### src/rtl/reg_arb_pkg.sv
// Shared types and default widths for the round-robin register write arbiter.
package reg_arb_pkg;

    localparam int DATA_W = 32;
    localparam int CNT_W  = 8;

    typedef enum logic {
        IDLE  = 1'b0,
        WRITE = 1'b1
    } arb_state_t;

endpackage

### src/rtl/reg_write_arbiter_if.sv
// Requester/register bus of the write arbiter: requests and data in, grant/ack and register drive out.
interface reg_write_arbiter_if
    import reg_arb_pkg::*;
#(
    parameter int N_REQ = 4,
    parameter int WIDTH = DATA_W
);

    logic [N_REQ-1:0]       req;
    logic [N_REQ*WIDTH-1:0] wdata;
    logic [N_REQ-1:0]       lock;
    logic [N_REQ-1:0]       gnt;
    logic [N_REQ-1:0]       ack;
    logic                   reg_en;
    logic [WIDTH-1:0]       reg_d;
    logic [CNT_W-1:0]       wr_cnt;

    modport master (
        output req, wdata, lock,
        input  gnt, ack, reg_en, reg_d, wr_cnt
    );

    modport slave (
        input  req, wdata, lock,
        output gnt, ack, reg_en, reg_d, wr_cnt
    );

endinterface

### src/rtl/rr_pick.sv
// Combinational round-robin picker: first set request at or above ptr, wrapping modulo N_REQ.
module rr_pick #(
    parameter int N_REQ = 4,
    parameter int IDX_W = 2
) (
    input  logic [N_REQ-1:0] req,
    input  logic [IDX_W-1:0] ptr,
    output logic             valid,
    output logic [IDX_W-1:0] idx
);

    logic [N_REQ-1:0] rot;
    logic [IDX_W-1:0] off;
    logic [IDX_W:0]   sum;

    always_comb begin
        rot   = N_REQ'({req, req} >> ptr);
        off   = '0;
        // Scan downward so the lowest set offset from ptr wins.
        for (int i = N_REQ - 1; i >= 0; i--) begin
            if (rot[i]) off = IDX_W'(i);
        end
        sum = {1'b0, ptr} + {1'b0, off};
        if (sum >= (IDX_W+1)'(N_REQ)) sum = sum - (IDX_W+1)'(N_REQ);
        idx   = sum[IDX_W-1:0];
        valid = |req;
    end

endmodule

### src/rtl/reg_write_arbiter.sv
// Round-robin write arbiter driving one shared enabled register, one write per grant.
// Define ARB_LOCK_EN to let a granted requester hold lock for back-to-back burst writes.
//
// state | meaning
// IDLE  | no grant; pick the next winner from ptr when any req is high
// WRITE | gnt_idx owns the register; write happens when its req is still high
module reg_write_arbiter
    import reg_arb_pkg::*;
#(
    parameter int N_REQ = 4,
    parameter int WIDTH = DATA_W,
    parameter int IDX_W = $clog2(N_REQ)
) (
    input logic              clk,
    input logic              reset,
    reg_write_arbiter_if.slave bus
);

    arb_state_t       state, state_nxt;
    logic [IDX_W-1:0] ptr, ptr_nxt;
    logic [IDX_W-1:0] gnt_idx, gnt_idx_nxt;
    logic [CNT_W-1:0] wr_cnt_q, wr_cnt_nxt;

    logic             pick_valid;
    logic [IDX_W-1:0] pick_idx;
    logic             cur_req;
    logic             hold;
    logic             wr_active;
    logic [IDX_W-1:0] ptr_inc;
    logic [N_REQ-1:0] idx_oh;

    rr_pick #(
        .N_REQ (N_REQ),
        .IDX_W (IDX_W)
    ) u_pick (
        .req   (bus.req),
        .ptr   (ptr),
        .valid (pick_valid),
        .idx   (pick_idx)
    );

    assign cur_req = bus.req[gnt_idx];
    assign ptr_inc = (gnt_idx == IDX_W'(N_REQ - 1)) ? '0 : gnt_idx + 1'b1;

`ifdef ARB_LOCK_EN
    assign hold = bus.lock[gnt_idx];
`else
    logic unused_lock;
    assign hold        = 1'b0;
    assign unused_lock = ^bus.lock;
`endif

    always_ff @(posedge clk or negedge reset) begin
        if (!reset) begin
            state    <= IDLE;
            ptr      <= '0;
            gnt_idx  <= '0;
            wr_cnt_q <= '0;
        end else begin
            state    <= state_nxt;
            ptr      <= ptr_nxt;
            gnt_idx  <= gnt_idx_nxt;
            wr_cnt_q <= wr_cnt_nxt;
        end
    end

    always_comb begin
        state_nxt   = state;
        ptr_nxt     = ptr;
        gnt_idx_nxt = gnt_idx;
        wr_cnt_nxt  = wr_cnt_q;
        case (state)
            IDLE: begin
                if (pick_valid) begin
                    gnt_idx_nxt = pick_idx;
                    state_nxt   = WRITE;
                end
            end
            WRITE: begin
                if (cur_req) begin
                    wr_cnt_nxt = wr_cnt_q + 1'b1;
                    // A locked burst keeps the grant and leaves ptr where it was.
                    if (!hold) begin
                        ptr_nxt   = ptr_inc;
                        state_nxt = IDLE;
                    end
                end else begin
                    state_nxt = IDLE;
                end
            end
            default: state_nxt = IDLE;
        endcase
    end

    assign wr_active  = (state == WRITE);
    assign idx_oh     = N_REQ'(1) << gnt_idx;
    assign bus.gnt    = wr_active ? idx_oh : '0;
    assign bus.ack    = (wr_active && cur_req) ? idx_oh : '0;
    assign bus.reg_en = wr_active & cur_req;
    assign bus.reg_d  = wr_active ? bus.wdata[gnt_idx*WIDTH +: WIDTH] : '0;
    assign bus.wr_cnt = wr_cnt_q;

endmodule

### src/flat_wrapper.sv
// flat-port wrapper written by rule: the top's interface ports become plain ports
module reg_write_arbiter_flat import reg_arb_pkg::*;
#(
    parameter int N_REQ = 4,
    parameter int WIDTH = DATA_W,
    parameter int IDX_W = $clog2(N_REQ)
)
  (clk, reset, bus_req, bus_wdata, bus_lock, bus_gnt, bus_ack, bus_reg_en, bus_reg_d, bus_wr_cnt);
  reg_write_arbiter_if #(.N_REQ(N_REQ), .WIDTH(WIDTH)) bus_i ();
  input logic clk;
  input logic reset;
  input wire logic [$bits(bus_i.req)-1:0] bus_req;
  input wire logic [$bits(bus_i.wdata)-1:0] bus_wdata;
  input wire logic [$bits(bus_i.lock)-1:0] bus_lock;
  output wire logic [$bits(bus_i.gnt)-1:0] bus_gnt;
  output wire logic [$bits(bus_i.ack)-1:0] bus_ack;
  output wire logic [$bits(bus_i.reg_en)-1:0] bus_reg_en;
  output wire logic [$bits(bus_i.reg_d)-1:0] bus_reg_d;
  output wire logic [$bits(bus_i.wr_cnt)-1:0] bus_wr_cnt;
  assign bus_i.req = bus_req;
  assign bus_i.wdata = bus_wdata;
  assign bus_i.lock = bus_lock;
  assign bus_gnt = bus_i.gnt;
  assign bus_ack = bus_i.ack;
  assign bus_reg_en = bus_i.reg_en;
  assign bus_reg_d = bus_i.reg_d;
  assign bus_wr_cnt = bus_i.wr_cnt;
  reg_write_arbiter #(.N_REQ(N_REQ), .WIDTH(WIDTH), .IDX_W(IDX_W)) u_core (.clk(clk), .reset(reset), .bus(bus_i));
endmodule
### config.mk
export PLATFORM = ihp-sg13g2
export DESIGN_NAME = reg_write_arbiter_flat
export DESIGN_NICKNAME = d
export VERILOG_FILES = /design/src/rtl/reg_arb_pkg.sv /design/src/rtl/reg_write_arbiter_if.sv /design/src/rtl/rr_pick.sv /design/src/rtl/reg_write_arbiter.sv /design/src/flat_wrapper.sv
export SDC_FILE = /design/constraint.sdc
export NUM_CORES = 1
export LEC_CHECK = 0
export ABC_CLOCK_PERIOD_IN_PS = 1100
export BUFFER_PORTS_ARGS = -buffer_cell sg13g2_buf_2
export CAP_MARGIN = 20
export CORE_AREA = 25 25 113 116
export CTS_BUF_LIST = sg13g2_buf_16
export CTS_CLUSTER_SIZE = 5
export DETAILED_ROUTE_END_ITERATION = 16
export DIE_AREA = 0 0 138 141
export PLACE_DENSITY = 0.85
export REMOVE_ABC_BUFFERS = 1
export SLEW_MARGIN = 20
export SYNTH_ARGS = -nofsm -noshare
export SYNTH_HDL_FRONTEND = slang
export SYNTH_SLANG_ARGS = --single-unit
### constraint.sdc
create_clock -name clk -period 1.1 [get_ports clk]
set_input_delay 0 -clock clk [delete_from_list [all_inputs] [get_ports clk]]
set_output_delay 0 -clock clk [all_outputs]
set_load 0.02 [all_outputs]
==> impl_metrics.env, run 1 <==
export IMPL_outcome="finished, final reports clean"
export IMPL_drive_above_1_share_pct=58.2
export IMPL_worstPathMaxFanout=6
export IMPL_crit_slowest_cell="dfrbpq_2"
export IMPL_place_congestion=0.611
export IMPL_synthCells=148
export IMPL_dpl_cell_count=337
export IMPL_fp_dieH_um=141
export IMPL_finalHoldViolCount=0
export IMPL_crit_type="flop to flop"
export IMPL_crit_arrival_ns=1.02
export IMPL_crit_start="u_core.gnt_idx[0]"
export IMPL_grt_ovfl_total=0
export IMPL_taps=0
export IMPL_grt_pass1_wl_mm=17.1
export IMPL_period_share_pct=92.8
export IMPL_slew_headroom_pct=91.5
export IMPL_wl_per_cell_um=35.6
export IMPL_synth_xor_area_share_pct=4.47
export IMPL_cts_sinks=13
export IMPL_clk_path_buf_depth=2
export IMPL_startpoint_type="flop"
export IMPL_critPathMaxStageDelay_ns=0.22
export IMPL_dp_hpwl_mm=11.1
export IMPL_cts_buffers=3
export IMPL_synth_comb_area_leader="multiplexers"
export IMPL_fmax_ghz=0.980
export IMPL_p_comb_share_pct=67.7
export IMPL_antenna_cells=0
export IMPL_yosys_area_share_simple_pct=19.5
export IMPL_antenna_found_initial=0
export IMPL_synthMuxAreaShare_pct=43.6
export IMPL_switching_share_pct=33.4
export IMPL_clock_latency_ns=0.12
export IMPL_portBuffers=182
export IMPL_power_frac_seq_pct=21.2
export IMPL_finalMaxSlewViolations=0
export IMPL_finalSetupViolCount=0
export IMPL_ys_ff_latch=13
export IMPL_worst_pin_slew_ns=0.213
export IMPL_reg2reg_from="u_core.gnt_idx[0]"
export IMPL_pin_count=187
export IMPL_grt_max_degree=9
export IMPL_endpoint_kind="flop"
export IMPL_crit_required_ns=1.10
export IMPL_fin_cells=342
export IMPL_ys_types=26
export IMPL_dieArea_um2=19500
export IMPL_synth_compound_area_share_pct=3.48
export IMPL_ys_warn_count=1
export IMPL_firstDrtPassIters=4
export IMPL_critPathTopFamily="flip-flops"
export IMPL_synth_top_area_cell="mux4_1"
export IMPL_hold_path_class="input pin to async pin"
export IMPL_drt_iter0_drc=116
export IMPL_syn_to_final_growth_pct=62.8
export IMPL_route_vias_total=1875
export IMPL_finClkSkew_ns=0.000549
export IMPL_rows=23
export IMPL_synth_area_um2=2920
export IMPL_ys_seq_area_share_pct=21.8
export IMPL_period_needed_ns=1.02
export IMPL_synth_area_top_cells="mux4_1, dfrbpq_1, and2_1, buf_8, xnor2_1"
export IMPL_peakVddDrop_mv=11.9
export IMPL_p_leak_nw=219
export IMPL_cap_violations=0
export IMPL_htreeDepth=1
export IMPL_critPathBufInv=1
export IMPL_power_switching_mw=1.60
export IMPL_p_clk_share_pct=11.1
export IMPL_power_internal_mw=3.20
export IMPL_path_clk_slew_ns=0.02
export IMPL_powerDensity_nw_per_um2=1010
export IMPL_final_util_pct=62.6
export IMPL_total_power_mw=4.80
export IMPL_core_area_um2=7600
export IMPL_grt_pass1_vias=2006
export IMPL_drv_fanout=0
export IMPL_initial_utilization_pct=38.4
export IMPL_synth_top_cell_area_share_pct=41.8
export IMPL_cts_tree="built"
export IMPL_routed_wirelength_mm=12.2
export IMPL_path_cells="mux2_1, a22oi_1, nor2_2, buf_1, nand2_1, xnor2_1"
export IMPL_layout_nets=481
export IMPL_via_per_inst=5.48
export IMPL_tns_ns=0
export IMPL_root_buffer="buf_16"
export IMPL_die_x_um=138
export IMPL_drc_errors=0
export IMPL_avgSynthCellArea_um2=19.7
export IMPL_track_usage_pct=8.27
export IMPL_antenna_left=0
[final cells by class]
cell class / count / area (um^2)
Clock buffer: 3 / 136
Clock inverter: 1 / 5.44
Fill cell: 397 / 2840
Inverter: 4 / 23.6
Multi-Input combinational cell: 117 / 2080
Sequential cell: 13 / 639
Timing Repair Buffer: 204 / 1870
[placed cells by master, fill, tap and decap left out, drive strengths merged, types with 5 or more instances in the layout]
cell type  Yosys  layout
inv            4       5
nor2           5       5
a21oi          5       5
mux4          32      32
buf           14     207
and2          40      40
o21ai          5       5
nor2b          6       6
dfrbpq        13      13
xnor2          6       6
[power by group through the flow]
stage | logic (mW) | clock network [mW] | registers (mW)
after CTS | 3.24 | 0.536 | 1.01
after global placement | 3.11 | 0 | 1.01
after floorplan | 2.07 | 0 | 1.37
final | 3.25 | 0.532 | 1.02
after detailed placement | 3.18 | 0 | 1.01
after global routing | 3.45 | 0.558 | 1.04
[repair_timing]
item                                    in CTS  in global routing
setup buffers                                0                  1
pin swaps                                    0                  2
hold buffers                                 0                  0
gates resized for setup                     10                  5
endpoints found under the setup margin      32                 36
[sequential cells by signal (all words and copies together) (netlist names)]
name / cells
u_core.ptr: 2
u_core.state: 1
u_core.bus.wr_cnt: 8
u_core.gnt_idx: 2
[per-stage QoR]
stage	instance area (um^2)	hold slack (ns)	setup slack [ns]
2_1_floorplan	2740	0.0955	-1.06
6_report	4750	0.112	0.0794
3_3_place_gp	4550	0.235	0.0542
5_1_grt	4750	0.113	-0.00122
4_1_cts	4730	0.109	0.0114
3_5_place_dp	4550	0.238	0.0346
[cell families (layout without fill, tap and decap cells)]
family,Yosys count,count (layout)
xor+xnor,9,9
flops,13,13
compound gates,11,11
buf+inv,18,212
mux,35,35
simple gates,62,62
[worst paths after layout]
check                                        to  slack, ns  cells after the start
setup / recovery           u_core.bus.wr_cnt[5]       0.08                      6
hold / removal             u_core.bus.wr_cnt[2]       0.11                      1
setup reg to reg           u_core.bus.wr_cnt[5]       0.08                      6
hold reg to reg            u_core.bus.wr_cnt[7]       0.27                      1
max in group asynchronous     u_core.gnt_idx[0]       0.73                      2
min in group clk              u_core.gnt_idx[1]       0.13                      3
[per-layer routing]
metal	track usage, %	vias to the layer above	routed length (um)
Metal1	-	982	-
Metal2	22.8	839	6930
Metal3	11.7	50	4940
Metal4	0	4	287
Metal5	0	-	14
[synthesized netlist by cell type]
library cell and n:
a21oi_1 5, a22oi_1 1, and2_1 40, and4_1 1, buf_1 7, buf_2 1, buf_4 2, buf_8 4
dfrbpq_1 13, inv_1 3, inv_2 1, mux2_1 3, mux4_1 32, nand2_1 3, nand3_1 2, nand3b_1 1
nand4_1 2, nor2_1 4, nor2_2 1, nor2b_1 5, nor2b_2 1, nor3_1 1, nor4_1 1, o21ai_1 5
xnor2_1 6, xor2_1 3
Power figures use the tool's default switching activity.
==> inputs of run 2 (changes only) <==
Settings changed: CORE_AREA 25 25 113 116 to 25 25 104 185, CTS_CLUSTER_SIZE 5 to default, DIE_AREA 0 0 138 141 to 0 0 129 210, PLACE_DENSITY 0.85 to default.
==> run 2 against run 1 <==
Net effect:
- worst setup slack lost 0.026 ns
- largest cell class unchanged
- core utilization shrank 23 points
- critical path type unchanged
- total power grew 2.5%
- via count shrank 0.32%
- hold slack lost 0.0031 ns
- maximum frequency shrank 2.5%
- critical path depth is the same
- wire length grew 4.8%
- highest routed layer is now Metal4
- sequential share of layout area shrank 0.17 points
- largest power group unchanged
- critical endpoint is now u_core.bus.wr_cnt[3]
==> impl_metrics.env, run 2 (same netlist as run 1, synthesis figures left out) <==
export IMPL_path_cells="mux2_1, a22oi_1, buf_2, inv_2, and4_1, xor2_1"
export IMPL_finalSetupViolCount=0
export IMPL_cts_tree="built"
export IMPL_final_area_um2=4830
export IMPL_crit_type="flop to flop"
export IMPL_dieArea_um2=27100
export IMPL_route_vias_total=1869
export IMPL_drive_above_1_share_pct=58.7
export IMPL_p_comb_share_pct=68.7
export IMPL_tns_ns=0
export IMPL_finalHoldViolCount=0
export IMPL_initial_utilization_pct=24.1
export IMPL_powerDensity_nw_per_um2=1020
export IMPL_crit_slowest_cell="dfrbpq_2"
export IMPL_ff_latch_area_um2=640
export IMPL_cts_sinks=13
export IMPL_p_leak_nw=490
export IMPL_via_per_inst=5.36
export IMPL_finClkSkew_ns=0.000996
export IMPL_worstPathMaxFanout=4
export IMPL_power_frac_seq_pct=20.2
export IMPL_crit_start="u_core.gnt_idx[0]"
export IMPL_portBuffers=182
export IMPL_pin_count=187
export IMPL_wl_per_cell_um=36.6
export IMPL_antenna_left=0
export IMPL_power_switching_mw=1.66
export IMPL_reg2reg_from="u_core.gnt_idx[0]"
export IMPL_grt_pass1_vias=1924
export IMPL_syn_to_final_growth_pct=65.4
export IMPL_outcome="finished, final reports clean"
export IMPL_slew_headroom_pct=91.0
export IMPL_rows=41
export IMPL_nFillCells=789
export IMPL_final_common_cell="buf_2"
export IMPL_endpoint_kind="flop"
export IMPL_p_clk_share_pct=11.1
export IMPL_drv_fanout=0
export IMPL_critPathMaxStageDelay_ns=0.21
export IMPL_switching_share_pct=33.7
export IMPL_drt_iter0_drc=64
export IMPL_clk_path_buf_depth=2
export IMPL_firstDrtPassIters=4
export IMPL_taps=0
export IMPL_root_buffer="buf_16"
export IMPL_placed_cell_area_um2=4570
export IMPL_die_x_um=129
export IMPL_period_share_pct=95.1
export IMPL_hold_buffers=0
export IMPL_largest_reg_flops=8
export IMPL_core_area_um2=12100
export IMPL_clock_latency_ns=0.12
export IMPL_grt_max_degree=9
export IMPL_path_clk_slew_ns=0.02
export IMPL_track_usage_pct=6.04
export IMPL_grt_pass1_wl_mm=17.1
export IMPL_dp_hpwl_mm=11.6
export IMPL_final_cell_mix="buf_2, and2_1, mux4_1"
export IMPL_place_congestion=0.601
export IMPL_cts_buffers=3
export IMPL_power_internal_mw=3.26
export IMPL_startpoint_type="flop"
export IMPL_routed_wirelength_mm=12.8
export IMPL_fin_cells=349
export IMPL_layout_nets=488
export IMPL_period_needed_ns=1.05
export IMPL_multi_input_area_um2=2080
export IMPL_antenna_cells=0
export IMPL_critPathBufInv=2
export IMPL_crit_arrival_ns=1.05
export IMPL_crit_required_ns=1.10
export IMPL_worst_pin_slew_ns=0.225
export IMPL_drc_errors=0
export IMPL_finalMaxSlewViolations=0
export IMPL_antenna_found_initial=0
export IMPL_cap_violations=0
export IMPL_critPathTopFamily="flip-flops"
export IMPL_fmax_ghz=0.956
export IMPL_hold_path_class="input pin to async pin"
export IMPL_final_util_pct=39.8
export IMPL_htreeDepth=1
export IMPL_dpl_cell_count=340
export IMPL_peakVddDrop_mv=3.41
export IMPL_fp_dieH_um=210
export IMPL_grt_ovfl_total=0
-- run 2: layer usage --
metal / vias to the layer above / track usage, % / routed length, um
Metal4: 0 / 0 / 100
Metal2: 841 / 16.5 / 7460
Metal1: 1001 / - / -
Metal5: - / 0 / 0
Metal3: 27 / 8.38 / 5200
-- run 2: worst register-to-register path, delay by kind of cell (launching register included) --
kind	cells	stage delay, ns
AOI/OAI and AO/OA	1	0.19
DFF	1	0.21
muxes	1	0.17
and+or+nand+nor	1	0.08
buffers and inverters	2	0.18
xor gates and xnor gates	1	0.09
-- run 2: area by class of cell --
class,count,area share [%]
flip-flops and latches,13,13.3
repair buffers,211,40.3
multi-input cells,117,43.0
clock buffers,3,2.82
inverters,4,0.489
clock inverters,1,0.113
-- run 2: repair_timing --
item | 4_1_cts | 5_1_grt
endpoints found under the hold margin | 0 | 0
gates resized for setup | 9 | 12
pin swaps | 0 | 3
setup endpoints to repair | 30 | 35
setup buffers | 0 | 5
-- run 2: power by group through the flow --
stage,registers (mW),clock network (mW),logic [mW]
after floorplan,1.37,0,2.07
after global placement,0.981,0,3.22
after detailed placement,0.988,0,3.26
after CTS,0.985,0.552,3.30
after global routing,1.02,0.575,3.58
final,0.994,0.547,3.38
-- run 2: worst paths after layout --
path                            depth (start not counted)  slack (ns)                    to
worst max register to register                          6        0.05  u_core.bus.wr_cnt[3]
max in group asynchronous                               2        0.70         u_core.ptr[0]
worst min register to register                          1        0.28  u_core.bus.wr_cnt[7]
worst max-delay path                                    6        0.05  u_core.bus.wr_cnt[3]
worst min-delay path                                    1        0.11  u_core.bus.wr_cnt[6]
min in group clk                                        3        0.14     u_core.gnt_idx[1]
-- run 2: metrics by stage --
step | total power, mW | setup WS (ns) | hold slack, ns
floorplan | 3.43 | -1.06 | 0.0955
global placement | 4.20 | 0.0414 | 0.229
detailed placement | 4.25 | 0.0141 | 0.234
CTS | 4.84 | -0.0229 | 0.100
global route | 5.17 | -0.0309 | 0.110
finish | 4.92 | 0.0534 | 0.109
==> inputs of run 3 (changes only) <==
Settings changed: CORE_AREA 25 25 104 185 to 25 25 113 116, CTS_CLUSTER_DIAMETER from default to 150, DIE_AREA 0 0 129 210 to 0 0 138 141, PLACE_DENSITY from default to 0.81.
==> run 3 against run 2 <==
Net effect:
- first-iteration DRC count grew 41%
- register-to-register slack is essentially flat
- cell area is 1.4% lower
- critical path type unchanged
- largest cell class unchanged
==> impl_metrics.env, run 3 (same netlist as run 1, synthesis figures left out) <==
export IMPL_total_power_mw=4.81
export IMPL_endpoint_kind="flop"
export IMPL_clock_latency_ns=0.12
export IMPL_final_common_cell="buf_2"
export IMPL_crit_slowest_cell="dfrbpq_2"
export IMPL_antenna_found_initial=0
export IMPL_drive_above_1_share_pct=58.0
export IMPL_pin_count=187
export IMPL_hold_buffers=0
export IMPL_worst_pin_slew_ns=0.236
export IMPL_slew_headroom_pct=90.6
export IMPL_period_needed_ns=1.04
export IMPL_htreeDepth=1
export IMPL_power_internal_mw=3.21
export IMPL_drt_iter0_drc=90
export IMPL_grt_ovfl_total=0
export IMPL_core_area_um2=7600
export IMPL_clk_path_buf_depth=2
export IMPL_antenna_left=0
export IMPL_peakVddDrop_mv=12.1
export IMPL_hold_path_class="input pin to async pin"
export IMPL_place_congestion=0.594
export IMPL_path_cells="mux2_1, a22oi_1, buf_1, inv_2, and4_1, xor2_1"
export IMPL_drv_fanout=0
export IMPL_cts_buffers=3
export IMPL_worstPathMaxFanout=5
export IMPL_routed_wirelength_mm=12.1
export IMPL_crit_type="flop to flop"
export IMPL_final_cell_mix="buf_2, and2_1, mux4_1"
export IMPL_rsz0062_at_grt="false"
export IMPL_drc_errors=0
export IMPL_crit_arrival_ns=1.03
export IMPL_route_vias_total=1845
export IMPL_timing_final_ws_setup_ns=0.0647
export IMPL_grt_pass1_vias=1957
export IMPL_cts_sinks=13
export IMPL_die_x_um=138
export IMPL_power_switching_mw=1.60
export IMPL_finClkSkew_ns=0.000920
export IMPL_root_buffer="buf_16"
export IMPL_largest_reg_flops=8
export IMPL_critPathMaxStageDelay_ns=0.22
export IMPL_grt_pass1_wl_mm=16.8
export IMPL_initial_utilization_pct=38.4
export IMPL_grt_max_degree=9
export IMPL_period_share_pct=94.1
export IMPL_crit_required_ns=1.10
export IMPL_dp_hpwl_mm=11.1
export IMPL_antenna_cells=0
export IMPL_drt_metal2_wl_mm=6.69
export IMPL_firstDrtPassIters=4
export IMPL_hold_ws_ns=0.101
export IMPL_fp_dieH_um=141
export IMPL_powerDensity_nw_per_um2=1010
export IMPL_p_comb_share_pct=67.8
export IMPL_via_per_inst=5.38
export IMPL_portBuffers=182
export IMPL_startpoint_type="flop"
export IMPL_wl_metal4_um=379
export IMPL_finalHoldViolCount=0
export IMPL_syn_to_final_growth_pct=63.1
export IMPL_path_clk_slew_ns=0.02
export IMPL_taps=0
export IMPL_finalMaxSlewViolations=0
export IMPL_rows=23
export IMPL_cap_violations=0
export IMPL_p_clk_share_pct=10.9
export IMPL_metal3_length_mm=5.03
export IMPL_switching_share_pct=33.3
export IMPL_dp_slack_ns=0.00954
export IMPL_layout_nets=482
export IMPL_cts_tree="built"
export IMPL_power_frac_seq_pct=21.3
export IMPL_dieArea_um2=19500
export IMPL_track_usage_pct=8.07
export IMPL_finalSetupViolCount=0
export IMPL_p_leak_nw=216
export IMPL_fmax_ghz=0.966
export IMPL_outcome="finished, final reports clean"
export IMPL_wl_per_cell_um=35.3
-- run 3: final timing paths --
check	from	to	slack, ns	depth (start not counted)
min in group clk	bus_req[1]	u_core.gnt_idx[1]	0.14	3
worst max register to register	u_core.gnt_idx[0]	u_core.bus.wr_cnt[3]	0.06	6
worst min register to register	u_core.bus.wr_cnt[7]	u_core.bus.wr_cnt[7]	0.29	1
worst max-delay path	u_core.gnt_idx[0]	u_core.bus.wr_cnt[3]	0.06	6
worst min-delay path	reset	u_core.bus.wr_cnt[6]	0.10	1
max in group asynchronous	reset	u_core.state	0.72	2
-- run 3: stage by stage --
| step | std cells | utilization (%) | setup TNS [ns] | area, um^2 |
|---|---|---|---|---|
| floorplan | 134 | - | -33.28 | 2740 |
| global placement | 336 | 59.8 | 0 | 4540 |
| detailed placement | 336 | 59.8 | 0 | 4540 |
| CTS | 340 | 62.3 | 0 | 4730 |
| global route | 343 | 62.7 | 0 | 4760 |
| finish | 343 | 62.7 | 0 | 4760 |
-- run 3: power by group through the flow --
stage          clock (mW)  combinational (mW)  sequential, mW
2_1_floorplan           0                2.07            1.37
3_3_place_gp            0                3.11            1.01
3_5_place_dp            0                3.17            1.02
4_1_cts             0.529                3.26            1.02
5_1_grt             0.548                3.46            1.05
6_report            0.525                3.26            1.02
-- run 3: final cells by class --
class / instances / area [um^2]
clock buffers: 3 / 136
fillers: 406 / 2830
repair buffers: 205 / 1880
flip-flops and latches: 13 / 640
multi-input cells: 117 / 2080
inverters: 4 / 23.6
clock inverters: 1 / 5.44
-- run 3: what timing repair did --
action / CTS / global route
resized for setup: 11 / 3
setup buffers: 0 / 3
pin swaps: 0 / 2
endpoints found under the setup margin: 34 / 19
-- run 3: layer usage --
| metal | track usage [%] | part of all wire (%) |
|---|---|---|
| Metal2 | 21.7 | 55 |
| Metal3 | 11.7 | 42 |
| Metal4 | 0.165 | 3.1 |
| Metal5 | 0 | 0 |
-- run 3: worst max-delay path, delay by kind of cell (launching register included) --
family	cells	cell delay, ns
simple gates	1	0.09
xor+xnor	1	0.09
flops	1	0.22
mux	1	0.17
buf+inv	2	0.17
compound gates	1	0.17
